This run uses the ASAP7 PDK with modified .lib files. The gates' delay, capacitance and power values were changed, so the results differ from those of the original ASAP7. The other PDK files (.lef, .gds, wire RC) are unchanged.

## config.mk

```make
export PLATFORM = asap7
export DESIGN_NAME = spi_slave_rx_tx_flat
export DESIGN_NICKNAME = d
export VERILOG_FILES = /design/src/rtl/spi_slave_rx_tx_if.sv /design/src/rtl/spi_slave_rx_tx.sv /design/src/flat_wrapper.sv
export SDC_FILE = /design/constraint.sdc
export NUM_CORES = 1
export LEC_CHECK = 0
export BUFFER_PORTS_ARGS = -buffer_cell BUFx2_ASAP7_75t_R
export CORE_MARGIN = 0.75
export CORE_UTILIZATION = 63
export CORNER = TC
export CTS_BUF_LIST = BUFx4_ASAP7_75t_R BUFx8_ASAP7_75t_R BUFx16f_ASAP7_75t_R
export DETAILED_ROUTE_END_ITERATION = 7
export PLACE_DENSITY_LB_ADDON = 0.25
export SLEW_MARGIN = 20
export SYNTH_ARGS = -nofsm -noshare
export SYNTH_HDL_FRONTEND = slang
export SYNTH_SLANG_ARGS = --single-unit
export TC_NLDM_LIB_FILES = /design/modified/asap7sc7p5t_AO_RVT_TT_nldm_211120.lib /design/modified/asap7sc7p5t_INVBUF_RVT_TT_nldm_220122.lib /design/modified/asap7sc7p5t_OA_RVT_TT_nldm_211120.lib /design/modified/asap7sc7p5t_SIMPLE_RVT_TT_nldm_211120.lib /design/modified/asap7sc7p5t_SEQ_RVT_TT_nldm_220123.lib
```

## constraint.sdc

```tcl
# times in ps, capacitances in fF
create_clock -name clk -period 355 [get_ports clk]
set_input_delay 53.25 -clock clk [delete_from_list [all_inputs] [get_ports clk]]
set_output_delay 53.25 -clock clk [all_outputs]
set_load 1 [all_outputs]
```

## src/rtl/spi_slave_rx_tx_if.sv

```systemverilog
// SPI slave bus bundle: serial pins plus the RAM-side word ports.
// The slave modport is the front end; the master modport drives it.
interface spi_slave_rx_tx_if #(
    parameter int RX_WIDTH = 10,
    parameter int TX_WIDTH = 8
);
    logic                ss_n;
    logic                mosi;
    logic                miso;
    logic [RX_WIDTH-1:0] rx_data;
    logic                rx_valid;
    logic [TX_WIDTH-1:0] tx_data;
    logic                tx_valid;

    modport slave (
        input  ss_n,
        input  mosi,
        input  tx_data,
        input  tx_valid,
        output miso,
        output rx_data,
        output rx_valid
    );

    modport master (
        output ss_n,
        output mosi,
        output tx_data,
        output tx_valid,
        input  miso,
        input  rx_data,
        input  rx_valid
    );
endinterface

```

## src/rtl/spi_slave_rx_tx.sv

```systemverilog
// SPI slave front end for the single-port SPI RAM.
// Deserialises MOSI into RAM words and serialises read data onto MISO.
module spi_slave_rx_tx #(
    parameter int RX_WIDTH = 10,
    parameter int TX_WIDTH = 8
) (
    input  logic clk,
    input  logic rst,
    spi_slave_rx_tx_if.slave bus
);
    localparam int TCW = (TX_WIDTH > 1) ? $clog2(TX_WIDTH) : 1;
    localparam logic [3:0]     RX_LAST = 4'(RX_WIDTH - 1);
    localparam logic [TCW-1:0] TX_LAST = TCW'(TX_WIDTH - 1);

    typedef enum logic [2:0] {
        IDLE,
        CHK_CMD,
        WRITE,
        READ_ADD,
        READ_DATA
    } state_t;

    state_t state;
    state_t state_nxt;

    logic [3:0]          bit_cnt;
    logic [RX_WIDTH-2:0] rx_shift;
    logic                rx_done;
    logic [TX_WIDTH-1:0] tx_shift;
    logic [TCW-1:0]      tx_cnt;
    logic                tx_busy;
    logic                tx_sent;
    logic                rd_addr_done;

    logic shift_en;
    logic word_done;
    logic tx_load;
    logic tx_step;
    logic tx_last;
    logic leave;

    // State register.
    always_ff @(posedge clk or posedge rst) begin
        if (rst) begin
            state <= IDLE;
        end else begin
            state <= state_nxt;
        end
    end

    // Next state and per-edge control strobes.
    always_comb begin
        state_nxt = state;
        shift_en  = 1'b0;
        word_done = 1'b0;
        tx_load   = 1'b0;
        tx_step   = 1'b0;
        tx_last   = 1'b0;
        unique case (state)
            IDLE: begin
                if (!bus.ss_n) begin
                    state_nxt = CHK_CMD;
                end
            end
            CHK_CMD: begin
                if (bus.ss_n) begin
                    state_nxt = IDLE;
                end else if (!bus.mosi) begin
                    state_nxt = WRITE;
                end else if (!rd_addr_done) begin
                    state_nxt = READ_ADD;
                end else begin
                    state_nxt = READ_DATA;
                end
            end
            WRITE, READ_ADD, READ_DATA: begin
                // A word whose last bit lands with ss_n rising still completes.
                if (!rx_done) begin
                    shift_en = 1'b1;
                    if (bit_cnt == RX_LAST) begin
                        word_done = 1'b1;
                    end
                end else if (state == READ_DATA) begin
                    if (tx_busy) begin
                        tx_step = 1'b1;
                        if (tx_cnt == TX_LAST) begin
                            tx_last = 1'b1;
                        end
                    end else if (!tx_sent && bus.tx_valid && !bus.ss_n) begin
                        tx_load = 1'b1;
                    end
                end
                if (bus.ss_n) begin
                    state_nxt = IDLE;
                end
            end
            default: begin
                state_nxt = IDLE;
            end
        endcase
    end

    assign leave = (state != IDLE) && (state_nxt == IDLE);

    // Receive path: shift MOSI in and publish the finished word.
    always_ff @(posedge clk or posedge rst) begin
        if (rst) begin
            bit_cnt      <= '0;
            rx_shift     <= '0;
            rx_done      <= 1'b0;
            bus.rx_data  <= '0;
            bus.rx_valid <= 1'b0;
        end else begin
            bus.rx_valid <= 1'b0;
            if (word_done) begin
                bus.rx_data  <= {rx_shift, bus.mosi};
                bus.rx_valid <= 1'b1;
            end
            if (leave) begin
                bit_cnt  <= '0;
                rx_shift <= '0;
                rx_done  <= 1'b0;
            end else if (shift_en) begin
                rx_shift <= {rx_shift[RX_WIDTH-3:0], bus.mosi};
                bit_cnt  <= bit_cnt + 4'd1;
                if (word_done) begin
                    rx_done <= 1'b1;
                end
            end
        end
    end

    // Transmit path: capture RAM data and walk it out MSB first.
    always_ff @(posedge clk or posedge rst) begin
        if (rst) begin
            tx_shift <= '0;
            tx_cnt   <= '0;
            tx_busy  <= 1'b0;
            tx_sent  <= 1'b0;
        end else if (leave) begin
            tx_shift <= '0;
            tx_cnt   <= '0;
            tx_busy  <= 1'b0;
            tx_sent  <= 1'b0;
        end else if (tx_load) begin
            tx_shift <= bus.tx_data;
            tx_cnt   <= '0;
            tx_busy  <= 1'b1;
        end else if (tx_step) begin
            if (tx_last) begin
                tx_shift <= '0;
                tx_busy  <= 1'b0;
                tx_sent  <= 1'b1;
            end else begin
                tx_shift <= {tx_shift[TX_WIDTH-2:0], 1'b0};
                tx_cnt   <= tx_cnt + 1'b1;
            end
        end
    end

    // Read-address flag: set by a finished address frame, cleared after transmit.
    always_ff @(posedge clk or posedge rst) begin
        if (rst) begin
            rd_addr_done <= 1'b0;
        end else if (tx_last) begin
            rd_addr_done <= 1'b0;
        end else if (word_done && state == READ_ADD) begin
            rd_addr_done <= 1'b1;
        end
    end

    assign bus.miso = tx_busy & tx_shift[TX_WIDTH-1];

endmodule

```

## src/flat_wrapper.sv

```systemverilog
// flat-port wrapper written by rule: the top's interface ports become plain ports
module spi_slave_rx_tx_flat 
#(
    parameter int RX_WIDTH = 10,
    parameter int TX_WIDTH = 8
)
  (clk, rst, bus_ss_n, bus_mosi, bus_tx_data, bus_tx_valid, bus_miso, bus_rx_data, bus_rx_valid);
  spi_slave_rx_tx_if #(.RX_WIDTH(RX_WIDTH), .TX_WIDTH(TX_WIDTH)) bus_i ();
  input  logic clk;
  input  logic rst;
  input wire logic [$bits(bus_i.ss_n)-1:0] bus_ss_n;
  input wire logic [$bits(bus_i.mosi)-1:0] bus_mosi;
  input wire logic [$bits(bus_i.tx_data)-1:0] bus_tx_data;
  input wire logic [$bits(bus_i.tx_valid)-1:0] bus_tx_valid;
  output wire logic [$bits(bus_i.miso)-1:0] bus_miso;
  output wire logic [$bits(bus_i.rx_data)-1:0] bus_rx_data;
  output wire logic [$bits(bus_i.rx_valid)-1:0] bus_rx_valid;
  assign bus_i.ss_n = bus_ss_n;
  assign bus_i.mosi = bus_mosi;
  assign bus_i.tx_data = bus_tx_data;
  assign bus_i.tx_valid = bus_tx_valid;
  assign bus_miso = bus_i.miso;
  assign bus_rx_data = bus_i.rx_data;
  assign bus_rx_valid = bus_i.rx_valid;
  spi_slave_rx_tx #(.RX_WIDTH(RX_WIDTH), .TX_WIDTH(TX_WIDTH)) u_core (.clk(clk), .rst(rst), .bus(bus_i));
endmodule
```

## asap7_excerpts/config.mk

```make
# From asap7/config.mk (excerpt)
# A value set with ?= is a default, which the design's own settings replace.
export DONT_USE_CELLS          = *x1p*_ASAP7* *xp*_ASAP7*
export DONT_USE_CELLS          += SDF* ICG*
export MIN_ROUTING_LAYER       ?= M2
export MIN_CLK_ROUTING_LAYER   ?= M4
export MAX_ROUTING_LAYER       ?= M7
```

## asap7_excerpts/tech.lef

```lef
# From asap7/lef/asap7_tech_1x_201209.lef (excerpt)
LAYER M2
  TYPE ROUTING ;
  DIRECTION HORIZONTAL ;
  WIDTH 0.018 ;
  PITCH 0.045 0.036 ;
END M2
LAYER M3
  TYPE ROUTING ;
  DIRECTION VERTICAL ;
  PITCH 0.036 ;
  WIDTH 0.018 ;
END M3
LAYER M4
  TYPE ROUTING ;
  DIRECTION HORIZONTAL ;
  PITCH 0.048 ;
  WIDTH 0.024 ;
END M4
LAYER M5
  TYPE ROUTING ;
  DIRECTION VERTICAL ;
  PITCH 0.048 ;
  WIDTH 0.024 ;
END M5
LAYER M6
  TYPE ROUTING ;
  DIRECTION HORIZONTAL ;
  PITCH 0.064 ;
  WIDTH 0.032 ;
END M6
LAYER M7
  TYPE ROUTING ;
  DIRECTION VERTICAL ;
  PITCH 0.064 ;
  WIDTH 0.032 ;
  TYPE ROUTING ;
  DIRECTION VERTICAL ;
END M7
# From asap7/lef/asap7sc7p5t_28_R_1x_220121a.lef (excerpt)
SITE asap7sc7p5t
  CLASS CORE ;
  SIZE 0.054 BY 0.270 ;
END asap7sc7p5t
```

## asap7_excerpts/setRC.tcl

```tcl
# From asap7/setRC.tcl (excerpt)
# Resistance in kohm and capacitance in fF, per um of wire. Final timing uses extracted values instead.
set_layer_rc -layer M2 -resistance 4.62311E-02 -capacitance 1.84542E-01
set_layer_rc -layer M3 -resistance 3.63251E-02 -capacitance 1.53955E-01
set_layer_rc -layer M4 -resistance 2.03083E-02 -capacitance 1.89434E-01
set_layer_rc -layer M5 -resistance 1.93005E-02 -capacitance 1.71593E-01
set_layer_rc -layer M6 -resistance 1.18619E-02 -capacitance 1.76146E-01
set_layer_rc -layer M7 -resistance 1.25311E-02 -capacitance 1.47030E-01
set_wire_rc -signal -resistance 3.23151E-02 -capacitance 1.73323E-01
set_wire_rc -clock -resistance 5.13971E-02 -capacitance 1.44549E-01
```

## asap7_excerpts/modified/cells.lib

```liberty
/* modified .lib (not the original values) */
/* Excerpt of the modified library that the flow read. It holds, for a selection of cell families,
   the type with the most total area after synthesis of the first run. Some cells of the worst setup
   path after layout of the first run are included. Some of that path's arcs have their delay table,
   with only the index points near the path's slews and loads. Further tables are examples, with
   their first few index points only. Units and nominal conditions, the same in each file, are given
   once. Other cells, attributes and tables are omitted. */
/* /design/modified/asap7sc7p5t_AO_RVT_TT_nldm_211120.lib (modified) */
library (asap7sc7p5t_AO_RVT_TT_nldm_211120) {
  delay_model : table_lookup;
  capacitive_load_unit (1,ff);
  leakage_power_unit : "1pW";
  time_unit : "1ps";
  voltage_unit : "1V";
  input_threshold_pct_fall : 50;
  input_threshold_pct_rise : 50;
  nom_voltage : 0.7;
  output_threshold_pct_fall : 50;
  output_threshold_pct_rise : 50;
  slew_lower_threshold_pct_fall : 10;
  slew_lower_threshold_pct_rise : 10;
  slew_upper_threshold_pct_fall : 90;
  slew_upper_threshold_pct_rise : 90;
  lu_table_template (delay_template_7x7_x1) {
    variable_1 : input_net_transition;
    variable_2 : total_output_net_capacitance;
  }
  cell (AO21x1_ASAP7_75t_R) {
    area : 0.08748;
    leakage_power () {
      value : 54.5999;
    }
    pin (Y) {
      direction : output;
      function : "(A1 * A2) + (B)";
      max_capacitance : 46.08;
      timing () {
        related_pin : "A1";
        timing_sense : positive_unate;
        timing_type : combinational;
        cell_rise (delay_template_7x7_x1) {
          index_1 ("5, 10");
          index_2 ("0.72, 1.44, 2.88");
          values ( \
            "12.1165, 14.4947, 18.816", \
            "12.9216, 15.2986, 19.616" \
          );
        }
      }
    }
    pin (A1) {
      direction : input;
      capacitance : 0.383657;
    }
    pin (A2) {
      direction : input;
      capacitance : 0.393314;
    }
    pin (B) {
      direction : input;
      capacitance : 0.393809;
    }
  }
}
/* /design/modified/asap7sc7p5t_INVBUF_RVT_TT_nldm_220122.lib (modified) */
library (asap7sc7p5t_INVBUF_RVT_TT_nldm_211120) {
  lu_table_template (delay_template_7x7_x1) {
    variable_1 : input_net_transition;
    variable_2 : total_output_net_capacitance;
  }
  cell (BUFx2_ASAP7_75t_R) {
    area : 0.0729;
    leakage_power () {
      value : 55.9347;
    }
    pin (Y) {
      direction : output;
      function : "A";
      max_capacitance : 92.16;
      timing () {
        related_pin : "A";
        timing_sense : positive_unate;
        timing_type : combinational;
        cell_rise (delay_template_7x7_x1) {
          index_1 ("5, 10, 20");
          index_2 ("1.44, 2.88");
          values ( \
            "9.08372, 10.8622", \
            "10.0372, 11.7783", \
            "11.7701, 13.523" \
          );
        }
      }
    }
    pin (A) {
      direction : input;
      capacitance : 0.528936;
    }
  }
  cell (INVx1_ASAP7_75t_R) {
    area : 0.04374;
    leakage_power () {
      value : 23.533;
    }
    pin (Y) {
      direction : output;
      function : "!A";
      max_capacitance : 46.08;
      timing () {
        related_pin : "A";
        timing_sense : negative_unate;
        timing_type : combinational;
        cell_rise (delay_template_7x7_x1) {
          index_1 ("5, 10, 20");
          index_2 ("0.72, 1.44, 2.88");
          values ( \
            "4.42058, 6.2984, 9.96832", \
            "5.56759, 7.43418, 11.0803", \
            "7.41965, 9.7719, 13.5453" \
          );
        }
      }
    }
    pin (A) {
      direction : input;
      capacitance : 0.613729;
    }
  }
}
/* /design/modified/asap7sc7p5t_OA_RVT_TT_nldm_211120.lib (modified) */
library (asap7sc7p5t_OA_RVT_TT_nldm_211120) {
  lu_table_template (delay_template_7x7_x1) {
    variable_1 : input_net_transition;
    variable_2 : total_output_net_capacitance;
  }
  power_lut_template (power_template_7x7_x1) {
    variable_1 : input_transition_time;
    variable_2 : total_output_net_capacitance;
  }
  cell (OA21x2_ASAP7_75t_R) {
    area : 0.10206;
    leakage_power () {
      value : 142.258;
    }
    pin (Y) {
      direction : output;
      function : "(A1 * B) + (A2 * B)";
      max_capacitance : 92.16;
      timing () {
        related_pin : "A2";
        timing_sense : positive_unate;
        timing_type : combinational;
        cell_rise (delay_template_7x7_x1) {
          index_1 ("40, 80");
          index_2 ("1.44, 2.88, 5.76");
          values ( \
            "25.5846, 28.7415, 34.1184", \
            "31.5184, 34.6993, 40.1194" \
          );
        }
      }
      internal_power () {
        related_pin : "B";
        when : "(!A1 * A2)";
        rise_power (power_template_7x7_x1) {
          index_1 ("5, 10");
          index_2 ("1.44, 2.88, 5.76");
          values ( \
            "0.125291, 0.131346, 0.137489", \
            "0.12262, 0.128492, 0.134792" \
          );
        }
      }
    }
    pin (A1) {
      direction : input;
      capacitance : 0.477028;
    }
    pin (A2) {
      direction : input;
      capacitance : 0.503006;
    }
    pin (B) {
      direction : input;
      capacitance : 0.492482;
    }
  }
}
/* /design/modified/asap7sc7p5t_SIMPLE_RVT_TT_nldm_211120.lib (modified) */
library (asap7sc7p5t_SIMPLE_RVT_TT_nldm_211120) {
  lu_table_template (delay_template_7x7_x1) {
    variable_1 : input_net_transition;
    variable_2 : total_output_net_capacitance;
  }
  power_lut_template (power_template_7x7_x1) {
    variable_1 : input_transition_time;
    variable_2 : total_output_net_capacitance;
  }
  cell (AND2x4_ASAP7_75t_R) {
    area : 0.1458;
    pin (Y) {
      direction : output;
      function : "(A * B)";
      max_capacitance : 184.32;
      timing () {
        related_pin : "B";
        timing_sense : positive_unate;
        timing_type : combinational;
        cell_fall (delay_template_7x7_x1) {
          index_1 ("10, 20");
          index_2 ("2.88, 5.76, 11.52");
          values ( \
            "17.9578, 20.7167, 25.453", \
            "21.2268, 23.9797, 28.5838" \
          );
        }
      }
    }
    pin (A) {
      direction : input;
      capacitance : 0.777343;
    }
    pin (B) {
      direction : input;
      capacitance : 0.749677;
    }
  }
  cell (AND3x1_ASAP7_75t_R) {
    area : 0.08748;
    leakage_power () {
      value : 52.3952;
    }
    pin (Y) {
      direction : output;
      function : "(A * B * C)";
      max_capacitance : 46.08;
    }
    pin (A) {
      direction : input;
      capacitance : 0.448214;
    }
    pin (B) {
      direction : input;
      capacitance : 0.420291;
    }
    pin (C) {
      direction : input;
      capacitance : 0.41974;
    }
  }
  cell (MAJx3_ASAP7_75t_R) {
    area : 0.1458;
    leakage_power () {
      value : 170.983;
    }
    pin (Y) {
      direction : output;
      function : "(A * B) + (A * C) + (B * C)";
      max_capacitance : 92.16;
      timing () {
        related_pin : "A";
        timing_sense : positive_unate;
        timing_type : combinational;
        cell_rise (delay_template_7x7_x1) {
          index_1 ("5, 10, 20");
          index_2 ("1.44, 2.88, 5.76");
          values ( \
            "14.7129, 16.594, 19.6851", \
            "15.6142, 17.4932, 20.5818", \
            "17.6256, 19.4983, 22.5805" \
          );
        }
      }
    }
    pin (A) {
      direction : input;
      capacitance : 0.549257;
    }
    pin (B) {
      direction : input;
      capacitance : 1.03851;
    }
    pin (C) {
      direction : input;
      capacitance : 0.881849;
    }
  }
  cell (NAND2x1_ASAP7_75t_R) {
    area : 0.08748;
    leakage_power () {
      value : 41.9683;
    }
    pin (Y) {
      direction : output;
      function : "(!A) + (!B)";
      max_capacitance : 46.08;
      timing () {
        related_pin : "A";
        timing_sense : negative_unate;
        timing_type : combinational;
        cell_rise (delay_template_7x7_x1) {
          index_1 ("20, 40");
          index_2 ("2.88, 5.76, 11.52");
          values ( \
            "18.9328, 27.7644, 45.3405", \
            "24.7518, 33.6656, 51.0484" \
          );
        }
      }
      internal_power () {
        related_pin : "B";
        rise_power (power_template_7x7_x1) {
          index_1 ("5, 10, 20");
          index_2 ("0.72, 1.44");
          values ( \
            "0.116337, 0.120965", \
            "0.11176, 0.115386", \
            "0.107233, 0.109991" \
          );
        }
      }
    }
    pin (A) {
      direction : input;
      capacitance : 0.693128;
    }
    pin (B) {
      direction : input;
      capacitance : 0.693232;
    }
  }
  cell (NOR2x1_ASAP7_75t_R) {
    area : 0.08748;
    leakage_power () {
      value : 49.2377;
    }
    pin (Y) {
      direction : output;
      function : "(!A * !B)";
      max_capacitance : 46.08;
      timing () {
        related_pin : "A";
        timing_sense : negative_unate;
        timing_type : combinational;
        cell_rise (delay_template_7x7_x1) {
          index_1 ("5, 10, 20");
          index_2 ("0.72, 1.44, 2.88");
          values ( \
            "7.50189, 9.76969, 14.2373", \
            "8.71725, 11.003, 15.4938", \
            "10.6469, 13.1903, 17.7052" \
          );
        }
      }
    }
    pin (A) {
      direction : input;
      capacitance : 0.811102;
    }
    pin (B) {
      direction : input;
      capacitance : 0.823916;
    }
  }
  cell (OR3x1_ASAP7_75t_R) {
    area : 0.08748;
    leakage_power () {
      value : 46.4297;
    }
    pin (Y) {
      direction : output;
      function : "(A) + (B) + (C)";
      max_capacitance : 46.08;
      timing () {
        related_pin : "A";
        timing_sense : positive_unate;
        timing_type : combinational;
        cell_rise (delay_template_7x7_x1) {
          index_1 ("5, 10, 20");
          index_2 ("0.72, 1.44, 2.88");
          values ( \
            "12.5064, 15.3831, 20.8499", \
            "14.0816, 16.9528, 22.4282", \
            "16.7841, 19.6623, 25.1437" \
          );
        }
      }
    }
    pin (A) {
      direction : input;
      capacitance : 0.520528;
    }
    pin (B) {
      direction : input;
      capacitance : 0.486695;
    }
    pin (C) {
      direction : input;
      capacitance : 0.486946;
    }
  }
  cell (TIEHIx1_ASAP7_75t_R) {
    area : 0.04374;
    leakage_power () {
      value : 0.394575;
    }
    pin (H) {
      direction : output;
      function : "1";
    }
  }
  cell (XNOR2x2_ASAP7_75t_R) {
    area : 0.16038;
    leakage_power () {
      value : 113.538;
    }
    pin (Y) {
      direction : output;
      function : "(A * B) + (!A * !B)";
      max_capacitance : 92.16;
      timing () {
        related_pin : "A";
        timing_sense : positive_unate;
        timing_type : combinational;
        when : "B";
        cell_rise (delay_template_7x7_x1) {
          index_1 ("5, 10, 20");
          index_2 ("1.44, 2.88, 5.76");
          values ( \
            "14.0768, 16.4524, 20.5322", \
            "14.819, 17.1943, 21.2749", \
            "16.2641, 18.6316, 22.697" \
          );
        }
      }
    }
    pin (A) {
      direction : input;
      capacitance : 0.924022;
    }
    pin (B) {
      direction : input;
      capacitance : 0.893331;
    }
  }
}
/* /design/modified/asap7sc7p5t_SEQ_RVT_TT_nldm_220123.lib (modified) */
library (asap7sc7p5t_SEQ_RVT_TT_nldm_220123) {
  lu_table_template (delay_template_7x7) {
    variable_1 : input_net_transition;
    variable_2 : total_output_net_capacitance;
  }
  power_lut_template (passive_power_template_7x1) {
    variable_1 : input_transition_time;
  }
  cell (DFFASRHQNx1_ASAP7_75t_R) {
    area : 0.37908;
    leakage_power () {
      value : 129.85;
    }
    pin (QN) {
      direction : output;
      function : "IQN";
      max_capacitance : 46.08;
      timing () {
        related_pin : "CLK";
        timing_sense : non_unate;
        timing_type : rising_edge;
        cell_fall (delay_template_7x7) {
          index_1 ("5, 10, 20, 40");
          index_2 ("2.88, 5.76, 11.52");
          values ( \
            "48.3956, 58.0646, 73.6272", \
            "49.6407, 59.3096, 74.8757", \
            "52.0605, 61.7311, 77.2985", \
            "56.1412, 65.8148, 81.3931" \
          );
        }
      }
    }
    pin (CLK) {
      direction : input;
      capacitance : 0.425867;
      internal_power () {
        when : "(!D * !RESETN * !SETN * !QN)";
        rise_power (passive_power_template_7x1) {
          index_1 ("5, 10, 20");
          values ( \
            "0.19225, 0.190158, 0.186644" \
          );
        }
      }
    }
    pin (D) {
      direction : input;
      capacitance : 0.516745;
    }
    pin (RESETN) {
      direction : input;
      capacitance : 0.680607;
    }
    pin (SETN) {
      direction : input;
      capacitance : 0.993094;
    }
    ff (IQN,IQNN) {
      clear : "!SETN";
      clocked_on : "CLK";
      next_state : "!D";
      preset : "!RESETN";
    }
  }
}
```

Results with the modified .lib:
* Word-level counts from Yosys, hierarchy flattened
Index checks and enable logic that the tools add are counted.
** Operators by class
- $add $sub $neg :: 2
- Equal/unequal tests :: 8
- Mux-type cells :: 51
- Bitwise gates (word level) :: 1
- Reduce and logical (&&, ||, !) cells :: 21
** Operators by type and width (count)
- 1-bit 2-to-1 mux :: 33
- 8-bit 2-to-1 mux :: 4
- 3-bit 2-to-1 mux :: 9
- 9-bit 2-to-1 mux :: 2
- 2-bit nonzero test :: 5
- 3-bit one-hot mux with 3 select lines :: 1
- 3-bit nonzero test :: 3
- 4-bit 2-to-1 mux :: 2
- 3-bit by 2-bit equality test with 1-bit output (second input constant) :: 2
- 3-bit equality test (second input constant) :: 2
- 3-bit zero test :: 2
- 2-bit AND reduction :: 3
- 4-bit by 1-bit adder with 4-bit output (second input constant) :: 1
- 4-bit equality test (second input constant) :: 1
- 1-bit logical AND :: 4
- 3-bit by 1-bit adder with 3-bit output (second input constant) :: 1
- 3-bit by 1-bit equality test with 1-bit output (second input constant) :: 1
- 3-bit by 2-bit inequality test with 1-bit output (second input constant) :: 1
- 3-bit AND reduction :: 1
- 3-bit OR reduction :: 1
- 1-bit zero test :: 2
- 2-bit inequality test (second input constant) :: 1
- 1-bit AND :: 1
** Storage, ports and cells
- Register bits after elaboration :: 42
- Input port bits :: 13
- Output and inout port bits :: 12
- Word-level logic and storage cells :: 94

* Depth between registers and ports, before layout
Gate-level depths: netlist of the first run.
- Depth in word-level cells :: 10
- Gate-level depth with buffers :: 7
- Mapped depth without buffers :: 5

* Worst setup path after synthesis of the first run
No wires, ideal clock.
- Kind :: register to register
- Start :: register u_core.state[0]
- End :: register u_core.bus.rx_data[2] (netlist name)
- Library setup time :: 13.3 ps
- Data arrival time :: 168.1 ps
- Data required time :: 341.7 ps
- Slack :: 173.6 ps
- Cell stages (with the launch flop) :: 7
- Path buffers :: 1
- Cells stage by stage :: DFFASRHQNx1 -> AND2x4 -> AND2x4 -> OA211x2 -> NAND2x1 -> BUFx3 -> OA21x2
** On the way
- Cells in the longest elaborated chain, start to end :: 3
- Elaborated cells on any way between the ends :: 5
** Ends and longest elaborated chain
- start: declaration :: RTL line spi_slave_rx_tx.sv:23 : state_t state;
- start signal: assignment :: RTL line spi_slave_rx_tx.sv:47 : state <= state_nxt;
- 3-bit by 2-bit equality test with 1-bit output or 3-bit equality test (tied branches) :: RTL line spi_slave_rx_tx.sv:59 : unique case (state)
- 3-bit OR reduction (*) :: RTL line spi_slave_rx_tx.sv:59
- 1-bit 2-to-1 mux (*) :: RTL line spi_slave_rx_tx.sv:59
Mark *: on every way between the ends. The rest lies on a longest branch, timed or not.
A chain may end at the register's enable or synchronous reset.

* Worst setup path in the final report of the first run
- Start :: register u_core.state[0]
- End :: register u_core.bus.rx_data[6] (netlist name)
** On the way
- Cells in the longest elaborated chain, start to end :: 3
- Elaborated cells on any way between the ends :: 5
** Ends and longest elaborated chain (RTL line)
- 3-bit by 2-bit equality test with 1-bit output or 3-bit equality test (tied branches) :: spi_slave_rx_tx.sv:59
- 3-bit OR reduction (*) :: spi_slave_rx_tx.sv:59
- 1-bit 2-to-1 mux (*) :: spi_slave_rx_tx.sv:59
Marks and branches as above.

* The excerpt's cells in the synthesized netlist of the first run
** Instances and area
- DFFASRHQNx1 :: count 42, total area 15.921 um^2
- OA21x2 :: count 17, total area 1.735 um^2
- NAND2x1 :: count 19, total area 1.662 um^2
- INVx1 :: count 34, total area 1.487 um^2
- BUFx2 :: count 19, total area 1.385 um^2
- AO21x1 :: count 13, total area 1.137 um^2
- AND3x1 :: count 6, total area 0.525 um^2
- OR3x1 :: count 6, total area 0.525 um^2
- XNOR2x2 :: count 3, total area 0.481 um^2
- NOR2x1 :: count 4, total area 0.350 um^2
- AND2x4 :: count 2, total area 0.292 um^2
- MAJx3 :: count 1, total area 0.146 um^2
- TIEHIx1 :: count 1, total area 0.044 um^2
- types not in the excerpt (15) :: count 49, total area 5.774 um^2
- total :: count 216, total area 31.464 um^2

* Cell delays on the worst setup path of the routed design of the first run
Loads are pin plus wire capacitance. Wire resistance can move a delay away from a plain table lookup.
** Launch
- Kind :: register to register
- Launch clock arrival :: 28.4 ps
** Arcs
- DFFASRHQNx1 :: pins CLK -> QN, edge in and out rise -> fall, wire delay to the input 0.0 ps, slew at the input 12.2 ps, load 4.18 fF, cell delay 54.3 ps, arrival at the output 82.7 ps
- AND2x4 :: pins A -> Y, edge in and out fall -> fall, wire delay to the input 0.2 ps, slew at the input 34.9 ps, load 4.61 fF, cell delay 28.4 ps, arrival at the output 111.3 ps
- AND2x4 :: pins B -> Y, edge in and out fall -> fall, wire delay to the input 0.1 ps, slew at the input 12.2 ps, load 1.41 fF, cell delay 17.3 ps, arrival at the output 128.7 ps
- OA211x2 :: pins A2 -> Y, edge in and out fall -> fall, wire delay to the input 0.1 ps, slew at the input 6.5 ps, load 8.47 fF, cell delay 38.7 ps, arrival at the output 167.5 ps
- NAND2x1 :: pins A -> Y, edge in and out fall -> rise, wire delay to the input 1.6 ps, slew at the input 35.4 ps, load 8.29 fF, cell delay 39.3 ps, arrival at the output 208.4 ps
- OA21x2 :: pins A2 -> Y, edge in and out rise -> rise, wire delay to the input 1.2 ps, slew at the input 64.6 ps, load 0.73 fF, cell delay 27.7 ps, arrival at the output 237.3 ps
** At the end point
- Data arrival time :: 237.3 ps
- Data required time :: 370.4 ps
- Slack :: 133.1 ps

Results with the modified .lib:
==> flow_metrics.env, run 1 <==
export IMPL_clkLatencyLatePin_ps=29
export IMPL_setup_viol=0
export IMPL_min_period_ps=222
export IMPL_synth_top_area_share_pct=50.6
export IMPL_ys_warn_count=1
export IMPL_grt_pass1_vias=1858
export IMPL_crit_fanout=14
export IMPL_cts_resized=0
export IMPL_avgSynthCellArea_sq_um=0.146
export IMPL_cts_setup_buffers=0
export IMPL_preCtsSetupSlack_ps=136
export IMPL_cts_max_level=2
export IMPL_rows=25
export IMPL_numCtsBuffers=5
export IMPL_max_cap_violations=0
export IMPL_power_density_nw_per_um2=5580
export IMPL_crit_type="flop to flop"
export IMPL_finalPower_mw=0.199
export IMPL_synth_area_sq_um=31.5
export IMPL_die_y_um=8.57
export IMPL_cts_tree="done"
export IMPL_path_clk_slew_ps=12
export IMPL_cp_required_ps=370
export IMPL_fp_dieW_um=8.57
export IMPL_dr_pass1_iters=2
export IMPL_via_count=2009
export IMPL_vias_per_cell=6.36
export IMPL_min_path_type="input pin to flop"
export IMPL_finClkSkew_ps=2.35
export IMPL_ys_types=28
export IMPL_cp_top_family="simple AND/OR/NAND/NOR gates"
export IMPL_gp_congestion=0.538
export IMPL_cp_slowest_stage_delay_ps=54
export IMPL_arrival_ps=237
export IMPL_nFillCells=248
export IMPL_drive_gt1_share_pct=28.6
export IMPL_die_area_sq_um=73.4
export IMPL_syn_to_final_growth_pct=13.0
export IMPL_crit_slowest_cell="DFFASRHQNx1"
export IMPL_wl_per_cell_um=1.50
export IMPL_grt_pass1_wl_um=816
export IMPL_crit_path_start_kind="flop"
export IMPL_grt_ovfl_total=0
export IMPL_initial_core_util_pct=66.4
export IMPL_synth_seq_area_share_pct=50.6
export IMPL_track_usage_pct=8.38
export IMPL_port_buffer_count=24
export IMPL_async_reset_ff_share_pct=100
export IMPL_n_antenna_cell=0
export IMPL_final_util_pct=75.0
export IMPL_postRouteAntennaNets=0
export IMPL_ys_flop_type="DFFASRHQNx1"
export IMPL_grt_max_degree=43
export IMPL_peakVddDrop_uv=1820
export IMPL_wl_um=473
export IMPL_rsz0062_at_grt="no"
export IMPL_design_core_area_sq_um=47.4
export IMPL_slew_headroom_pct=34.2
export IMPL_final_hold_violation_count=0
export IMPL_path_common_cell="AND2x4"
export IMPL_boundaryPins=25
export IMPL_first_iter_violations=71
export IMPL_crit_buf_inv=0
export IMPL_synth_cells=216
export IMPL_fin_tns_setup_ps=0
export IMPL_place_hpwl_um=341
export IMPL_timing_final_max_slew_violations=0
export IMPL_yosys_top_cells_area="DFFASRHQNx1 51%, OA21x2 5.5%, NAND2x1 5.3%"
export IMPL_holdBufCountCts=0
export IMPL_synth_top_area_cell="DFFASRHQNx1"
export IMPL_cts_buffer_depth=2
export IMPL_worstPathCellList="AND2x4 > AND2x4 > OA211x2 > NAND2x1 > OA21x2"
export IMPL_outcome="finished clean"
export IMPL_period_share_pct=62.5
export IMPL_nNetsFinal=278
export IMPL_p_leak_nw=13.0
export IMPL_cts_num_sinks=42
export IMPL_max_freq_ghz=4.51
export IMPL_critPathCaptureType="flop"
export IMPL_worst_pin_slew_ps=211
export IMPL_drc_errors=0
export IMPL_timing_final_ws_setup_ps=133
export IMPL_ys_ff_latch=42
export IMPL_root_buffer="BUFx4"
[flip-flops by register name, summed over array words and instances (netlist names)]
signal	cells
u_core.rx_shift	9
u_core.bus.rx_data	10
u_core.rx_done	1
u_core.tx_shift	8
u_core.tx_busy	1
u_core.bit_cnt	4
u_core.tx_cnt	3
u_core.tx_sent	1
u_core.state	3
u_core.bus.rx_valid	1
u_core.rd_addr_done	1
[per-stage QoR]
| stage | instance area [sq um] | instances | hold slack, ps |
|---|---|---|---|
| 2_1_floorplan | 33.3 | 257 | 37.4 |
| 3_3_place_gp | 34.7 | 308 | 39.1 |
| 3_5_place_dp | 34.7 | 308 | 40.2 |
| 4_1_cts | 35.6 | 316 | 36.5 |
| 5_1_grt | 35.6 | 316 | 35.9 |
| 6_report | 35.6 | 316 | 36.8 |
[placed cells by master (no fill, tap or decap)]
cell / synthesis / final
TIEHIx1: 1 / 42
DFFASRHQNx1: 42 / 42
AOI21x1: 4 / 4
OR4x1: 2 / 2
AO21x1: 13 / 13
AND3x1: 6 / 6
AND4x1: 2 / 2
OA21x2: 17 / 17
OAI22x1: 7 / 7
INVx3: 0 / 2
AND2x4: 2 / 2
AND2x2: 5 / 5
NAND2x1: 19 / 19
AOI211x1: 1 / 1
OA31x2: 1 / 1
MAJx3: 1 / 1
INVx1: 34 / 34
OR2x2: 2 / 2
XNOR2x2: 3 / 3
AO33x2: 1 / 1
AO32x1: 1 / 1
OAI21x1: 5 / 5
BUFx8: 0 / 1
BUFx2: 19 / 24
NOR2x1: 4 / 4
OA211x2: 12 / 12
NOR3x1: 1 / 1
OR3x1: 6 / 6
BUFx4: 0 / 5
AND5x1: 1 / 1
[cell families (layout without fill, tap and decap cells)]
logic type | count (synthesis) | in the layout | synth area share (%)
AND/OR/NAND/NOR | 50 | 50 | 14.8
AO/OA/AOI/OAI | 62 | 62 | 22.2
XOR/XNOR | 3 | 3 | 1.53
buffers and inverters | 57 | 66 | 10.2
adder cells (fa/ha/maj) | 1 | 1 | 0.463
other | 1 | 42 | 0.139
flip-flops | 42 | 42 | 50.6
[area by class of cell]
type                    instances  area, sq um  share of cell area (%)
clock buffers                   6        0.685                    1.93
repair buffers                 24         1.75                    4.92
clock inverters                 2        0.146                   0.410
well taps                      50         1.46                    4.10
flip-flops and latches         42         15.9                    44.8
multi-input cells             116         12.3                    34.5
tie cells                      42         1.84                    5.17
inverters                      34         1.49                    4.18
[cell usage after synthesis (2+ instances only)]
cell / count
OAI21x1: 5
BUFx3: 4
DFFASRHQNx1: 42
OA211x2: 12
INVx1: 34
OR2x2: 2
OR3x1: 6
OA21x2: 17
AND2x4: 2
XNOR2x2: 3
NAND2x1: 19
AND2x2: 5
AO21x1: 13
AND3x1: 6
BUFx2: 19
NOR2x1: 4
AND4x1: 2
OR4x1: 2
AOI21x1: 4
OAI22x1: 7
[report_power, final]
part	leakage, nW	switching, mW	internal (mW)	total, mW
Combinational	9.76	0.0261	0.0213	0.0474
Sequential	2.79	0.00778	0.0745	0.0822
Clock	0.413	0.0425	0.0264	0.0689
Total	13.0	0.0764	0.122	0.199
[path summary, 6_finish.rpt]
path / from / end / slack, ps / depth (start not counted)
worst max register to register: u_core.state[0]$_DFF_PP0_ / u_core.bus.rx_data[6]$_DFFE_PP0P_ / 133 / 5
worst min-delay path: bus_tx_data[0] / u_core.tx_shift[0]$_DFFE_PP0P_ / 37 / 2
min in group asynchronous: rst / u_core.tx_shift[3]$_DFFE_PP0P_ / 75 / 2
max in group asynchronous: rst / u_core.rx_shift[6]$_DFFE_PP0P_ / 242 / 2
worst min register to register: u_core.bus.rx_data[9]$_DFFE_PP0P_ / u_core.bus.rx_data[9]$_DFFE_PP0P_ / 40 / 1
worst max-delay path: u_core.state[0]$_DFF_PP0_ / u_core.bus.rx_data[6]$_DFFE_PP0P_ / 133 / 5
[routing by layer]
layer	wire (um)	GRT usage, %	up-vias
M4	40	2.03	22
M5	11	2.42	0
M1	-	-	758
M2	184	20.8	1116
M7	0	0	-
M3	236	15.8	113
M6	0	0	0
Note: power is estimated with default switching activity, not from simulation.
==> run 2: changes to the inputs <==
--- a/config.mk
+++ b/config.mk
@@ -5,9 +5,10 @@
 export SDC_FILE = /design/constraint.sdc
 export NUM_CORES = 1
 export LEC_CHECK = 0
+export ABC_AREA = 1
 export BUFFER_PORTS_ARGS = -buffer_cell BUFx2_ASAP7_75t_R
 export CORE_MARGIN = 0.75
-export CORE_UTILIZATION = 63
+export CORE_UTILIZATION = 54
 export CORNER = TC
 export CTS_BUF_LIST = BUFx4_ASAP7_75t_R BUFx8_ASAP7_75t_R BUFx16f_ASAP7_75t_R
 export DETAILED_ROUTE_END_ITERATION = 7
==> constraint.sdc (replaced) <==
# times in ps, capacitances in fF
create_clock -name clk -period 180 [get_ports clk]
set_input_delay 27 -clock clk [delete_from_list [all_inputs] [get_ports clk]]
set_output_delay 27 -clock clk [all_outputs]
set_load 1 [all_outputs]
Results with the modified .lib:
==> flow_metrics.env, run 2 <==
export IMPL_path_common_cell="OA21x2"
export IMPL_dr_pass1_iters=2
export IMPL_synth_most_common_cell="INVx1"
export IMPL_ff2ff_setup_slack_ps=15
export IMPL_cts_num_sinks=42
export IMPL_peakVddDrop_uv=3280
export IMPL_arrival_ps=180
export IMPL_crit_fanout=18
export IMPL_slew_headroom_pct=78.8
export IMPL_crit_slowest_cell="DFFASRHQNx1"
export IMPL_stdcell_count=401
export IMPL_synth_top_area_cell="DFFASRHQNx1"
export IMPL_port_buffer_count=24
export IMPL_outcome="finished clean"
export IMPL_max_freq_ghz=6.08
export IMPL_via_count=2258
export IMPL_final_hold_violation_count=0
export IMPL_grt_max_degree=43
export IMPL_wl_m3_um=287
export IMPL_ys_warn_count=1
export IMPL_nFillCells=365
export IMPL_final_util_pct=64.1
export IMPL_critPathCaptureType="flop"
export IMPL_finClkSkew_ps=1.99
export IMPL_min_period_ps=165
export IMPL_cp_slowest_stage_delay_ps=57
export IMPL_worstPathCellList="NAND2x2 > OA21x2 > NOR2x2 > BUFx3 > OA21x2 > NOR2x1"
export IMPL_clkLatencyLatePin_ps=29
export IMPL_setup_viol=0
export IMPL_max_cap_violations=0
export IMPL_syn_to_final_growth_pct=14.4
export IMPL_grt_pass1_wl_um=958
export IMPL_boundaryPins=25
export IMPL_timing_final_max_slew_violations=0
export IMPL_async_reset_ff_share_pct=100
export IMPL_grt_pass1_vias=2250
export IMPL_fp_dieW_um=9.86
export IMPL_holdBufCountCts=0
export IMPL_regMostFlops="u_core.bus.rx_data"
export IMPL_synth_seq_area_share_pct=42.2
export IMPL_wl_m4_um=24
export IMPL_cts_setup_buffers=0
export IMPL_cp_startpoint="u_core.state[2]$_DFF_PP0_"
export IMPL_rows=30
export IMPL_crit_path_start_kind="flop"
export IMPL_numCtsBuffers=5
export IMPL_die_area_sq_um=97.3
export IMPL_r2r_end="u_core.rx_shift[6]$_DFFE_PP0P_"
export IMPL_drive_gt1_share_pct=19.4
export IMPL_dp_cells=393
export IMPL_wl_um=527
export IMPL_rsz0062_at_grt="no"
export IMPL_cts_buffer_depth=2
export IMPL_min_path_type="input pin to flop"
export IMPL_path_clk_slew_ps=13
export IMPL_synth_cells=275
export IMPL_r2r_start="u_core.state[2]$_DFF_PP0_"
export IMPL_worst_pin_slew_ps=67.9
export IMPL_root_buffer="BUFx4"
export IMPL_top_regs="u_core.bus.rx_data: 10 flops, u_core.rx_shift: 9 flops, u_core.tx_shift: 8 flops"
export IMPL_cts_tree="done"
export IMPL_p_leak_nw=14.4
export IMPL_cp_required_ps=196
export IMPL_drc_errors=0
export IMPL_ys_ff_latch=42
export IMPL_r2r_cells=6
export IMPL_gp_congestion=0.545
export IMPL_netlist_top_cells_count="56 x INVx1, 44 x NAND2x1, 42 x DFFASRHQNx1"
export IMPL_track_usage_pct=7.37
export IMPL_cts_resized=0
export IMPL_m2Wirelength_um=204
export IMPL_cp_top_family="flip-flops"
export IMPL_final_common_cell="INVx1"
export IMPL_die_y_um=9.86
export IMPL_wl_per_cell_um=1.31
export IMPL_synth_top_area_share_pct=42.2
export IMPL_vias_per_cell=5.63
export IMPL_design_core_area_sq_um=67.4
export IMPL_postRouteAntennaNets=0
export IMPL_ys_flop_type="DFFASRHQNx1"
export IMPL_ys_types=28
export IMPL_yosys_top_cells_area="DFFASRHQNx1 42%, NAND2x1 10%, AOI21x1 9.9%"
export IMPL_grt_ovfl_total=0
export IMPL_cts_max_level=2
export IMPL_layout_common_cells="56 x INVx1, 44 x NAND2x1, 42 x DFFASRHQNx1, 42 x TIEHIx1, 32 x AOI21x1"
export IMPL_nNetsFinal=353
export IMPL_fin_tns_setup_ps=0
export IMPL_avgSynthCellArea_sq_um=0.137
export IMPL_crit_type="flop to flop"
export IMPL_cp_depth=6
export IMPL_synth_area_sq_um=37.8
export IMPL_power_density_nw_per_um2=10600
export IMPL_n_antenna_cell=0
export IMPL_largest_reg_flops=10
export IMPL_first_iter_violations=29
export IMPL_period_share_pct=91.4
export IMPL_worstSetupEndpoint="u_core.rx_shift[6]$_DFFE_PP0P_"
export IMPL_crit_buf_inv=1
export IMPL_initial_core_util_pct=56.1
export IMPL_place_hpwl_um=396
run 2: layout make-up:
class                           count  area (sq um)  share of cell area (%)
Clock buffer                        6         0.612                    1.42
Clock inverter                      2         0.160                   0.371
Inverter                           61          2.76                    6.38
Multi-Input combinational cell    153          17.4                    40.2
Sequential cell                    42          15.9                    36.9
Tap cell                           60          1.75                    4.05
Tie cell                           42          1.84                    4.25
Timing Repair Buffer               35          2.77                    6.41
run 2: how the worst min path moves through the flow:
stage | startpoint | endpoint | cells past startpoint
after floorplan | bus_tx_data[0] | u_core.tx_shift[0]$_DFFE_PP0P_ | 2
after global placement | bus_tx_data[0] | u_core.tx_shift[0]$_DFFE_PP0P_ | 3
after detailed placement | u_core.tx_sent$_DFFE_PP0P_ | u_core.tx_sent$_DFFE_PP0P_ | 1
after CTS | bus_tx_data[0] | u_core.tx_shift[0]$_DFFE_PP0P_ | 3
after global routing | bus_tx_data[0] | u_core.tx_shift[0]$_DFFE_PP0P_ | 3
final | bus_tx_data[0] | u_core.tx_shift[0]$_DFFE_PP0P_ | 3
run 2: tightest hold or removal path: stages:
cell and delay (ps):
BUFx2 8, INVx1 5, OAI22x1 6
run 2: metal layers:
layer  GRT usage, %  part of all wire (%)
M6                0                     0
M7                0                     0
M3             15.9                    54
M4             1.83                   4.6
M5             1.78                   1.9
M2             16.2                    39
run 2: logic make-up (layout without fill, tap and decap cells):
kind of cell,Yosys count,in the layout,share of synthesized area (%)
other,1,42,0.116
adders and majority gates,1,1,0.347
AOI/OAI and AO/OA,61,61,18.1
xor gates and xnor gates,5,5,2.12
and+or+nand+nor,86,86,25.5
DFF,42,42,42.2
buffers and inverters,79,104,11.7
run 2: power by group:
| part | switching [mW] | internal [mW] |
|---|---|---|
| clock | 0.0888 | 0.0466 |
| combinational | 0.0881 | 0.0595 |
| sequential | 0.0251 | 0.148 |
| total | 0.202 | 0.254 |
run 2: stage by stage:
stage / instance area, sq um / power [mW] / setup WS, ps / hold WS [ps]
floorplan: 39.6 / 0.300 / 18.3 / 29.2
global placement: 42.4 / 0.322 / 17.9 / 38.9
detailed placement: 42.4 / 0.323 / 16.8 / 38.5
CTS: 43.2 / 0.459 / 15.9 / 7.64
global route: 43.2 / 0.477 / 7.46 / 7.78
finish: 43.2 / 0.456 / 15.4 / 7.82
==> run 3: changes to the inputs <==
--- a/config.mk
+++ b/config.mk
@@ -5,10 +5,9 @@
 export SDC_FILE = /design/constraint.sdc
 export NUM_CORES = 1
 export LEC_CHECK = 0
-export ABC_AREA = 1
 export BUFFER_PORTS_ARGS = -buffer_cell BUFx2_ASAP7_75t_R
 export CORE_MARGIN = 0.75
-export CORE_UTILIZATION = 54
+export CORE_UTILIZATION = 53
 export CORNER = TC
 export CTS_BUF_LIST = BUFx4_ASAP7_75t_R BUFx8_ASAP7_75t_R BUFx16f_ASAP7_75t_R
 export DETAILED_ROUTE_END_ITERATION = 7
Results with the modified .lib:
==> flow_metrics.env, run 3 (same netlist as run 1, synthesis figures left out) <==
export IMPL_peakVddDrop_uv=3400
export IMPL_final_hold_violation_count=0
export IMPL_crit_path_start_kind="flop"
export IMPL_whs_ps=10.6
export IMPL_cts_max_level=2
export IMPL_postRouteAntennaNets=0
export IMPL_root_buffer="BUFx4"
export IMPL_boundaryPins=25
export IMPL_wl_per_cell_um=1.39
export IMPL_grt_max_degree=43
export IMPL_cp_startpoint="u_core.state[1]$_DFF_PP0_"
export IMPL_first_iter_violations=25
export IMPL_drive_gt1_share_pct=33.9
export IMPL_slew_headroom_pct=76.1
export IMPL_initial_core_util_pct=54.3
export IMPL_cts_tree="done"
export IMPL_combPwrFrac_pct=25.7
export IMPL_via_count=2060
export IMPL_wl_um=475
export IMPL_syn_to_final_growth_pct=19.3
export IMPL_n_antenna_cell=0
export IMPL_p_switching_mw=0.155
export IMPL_seqPwrFrac_pct=40.7
export IMPL_final_util_pct=64.8
export IMPL_path_clk_slew_ps=13
export IMPL_die_y_um=9.20
export IMPL_power_internal_mw=0.242
export IMPL_max_cap_violations=0
export IMPL_setup_viol=0
export IMPL_grt_busiest_layer="M2"
export IMPL_numCtsBuffers=5
export IMPL_grt_use_m4_pct=2.33
export IMPL_track_usage_pct=7.35
export IMPL_gp_congestion=0.536
export IMPL_fp_dieW_um=9.20
export IMPL_m2_usage_pct=15.9
export IMPL_die_area_sq_um=84.7
export IMPL_vias_per_cell=6.02
export IMPL_arrival_ps=192
export IMPL_crit_fanout=9
export IMPL_largest_reg_flops=10
export IMPL_critPathCaptureType="flop"
export IMPL_design_core_area_sq_um=58.0
export IMPL_grt_pass1_wl_um=828
export IMPL_stdcell_count=342
export IMPL_regMostFlops="u_core.bus.rx_data"
export IMPL_r2r_start="u_core.state[1]$_DFF_PP0_"
export IMPL_nNetsFinal=298
export IMPL_layout_common_cells="42 x DFFASRHQNx1, 42 x TIEHIx1, 34 x INVx1, 24 x BUFx2, 19 x BUFx3"
export IMPL_max_freq_ghz=5.67
export IMPL_rows=28
export IMPL_finClkSkew_ps=2.20
export IMPL_clkLatencyLatePin_ps=29
export IMPL_drc_errors=0
export IMPL_port_buffer_count=24
export IMPL_timing_final_max_slew_violations=0
export IMPL_switching_share_pct=39.1
export IMPL_p_leak_nw=14.4
export IMPL_place_hpwl_um=350
export IMPL_min_path_type="input pin to flop"
export IMPL_min_from="bus_tx_data[0]"
export IMPL_period_share_pct=98.0
export IMPL_worst_pin_slew_ps=76.4
export IMPL_dr_pass1_iters=3
export IMPL_cts_buffer_depth=2
export IMPL_min_period_ps=176
export IMPL_cp_required_ps=196
export IMPL_dp_cells=331
export IMPL_outcome="finished clean"
export IMPL_top_regs="u_core.bus.rx_data: 10 flops, u_core.rx_shift: 9 flops, u_core.tx_shift: 8 flops"
export IMPL_cts_num_sinks=42
export IMPL_pwr_share_clk_pct=33.5
export IMPL_crit_type="flop to flop"
export IMPL_grt_use_m3_pct=15.3
export IMPL_grt_ovfl_total=0
export IMPL_grt_pass1_vias=1907
export IMPL_power_density_nw_per_um2=10600
## run 3: cell count changes in the layout (fill, tap and decap cells not counted), sizes merged, moves of 9 or more
cell and delta:
OA21 +13, OA211 +12, NAND2 -30, AOI21 -28
BUF +9, INV -27, NAND3 -15, NOR2 -9
## run 3: metal layers
metal,vias to the layer above,wire length [um]
M1,798,-
M2,1140,178
M3,102,247
M4,20,35
M5,0,13
M6,0,0
M7,-,0
## run 3: area by class of cell
| class | count | area (sq um) |
|---|---|---|
| fillers | 336 | 20.4 |
| flip-flops and latches | 42 | 15.9 |
| multi-input cells | 116 | 12.3 |
| repair buffers | 44 | 3.56 |
| tie cells | 42 | 1.84 |
| well taps | 56 | 1.63 |
| inverters | 34 | 1.49 |
| clock buffers | 6 | 0.612 |
| clock inverters | 2 | 0.160 |
## run 3: path summary, 6_finish.rpt
kind,cells after the start,endpoint,slack [ps]
worst max register to register,6,u_core.bus.rx_data[6]$_DFFE_PP0P_,4
max in group asynchronous,3,u_core.tx_shift[0]$_DFFE_PP0P_,142
worst max-delay path,6,u_core.bus.rx_data[6]$_DFFE_PP0P_,4
min in group asynchronous,3,u_core.bus.rx_valid$_DFF_PP0_,12
worst min-delay path,2,u_core.tx_shift[0]$_DFFE_PP0P_,11
worst min register to register,1,u_core.bus.rx_data[9]$_DFFE_PP0P_,38
## run 3: power groups by stage
stage / Combinational (mW) / Sequential [mW] / Clock, mW
floorplan: 0.0921 / 0.162 / 0
global placement: 0.0977 / 0.163 / 0
detailed placement: 0.0990 / 0.164 / 0
CTS: 0.0995 / 0.162 / 0.135
global route: 0.110 / 0.163 / 0.142
finish: 0.102 / 0.162 / 0.133
## run 3: per-stage QoR
stage | total power, mW | setup TNS [ps] | setup slack [ps] | area (sq um)
after floorplan | 0.255 | -18.2 | -1.41 | 33.3
after global placement | 0.261 | 0 | 5.99 | 36.5
after detailed placement | 0.263 | 0 | 3.78 | 36.5
after CTS | 0.396 | 0 | 1.50 | 37.2
after global routing | 0.415 | -0.278 | -0.219 | 37.5
final | 0.397 | 0 | 3.58 | 37.5
## run 3: what timing repair did
item                                    in CTS  in global routing
gates resized for setup                      0                  1
setup buffers                                0                  3
endpoints found under the setup margin       0                  6
hold buffers                                 0                  0
## run 3: critical path: stages (launching register included)
cell         delay [ps]
DFFASRHQNx1          46
AND2x4               22
AND2x4               16
OA211x2              33
NAND2x2              13
BUFx3                13
OA21x2               18
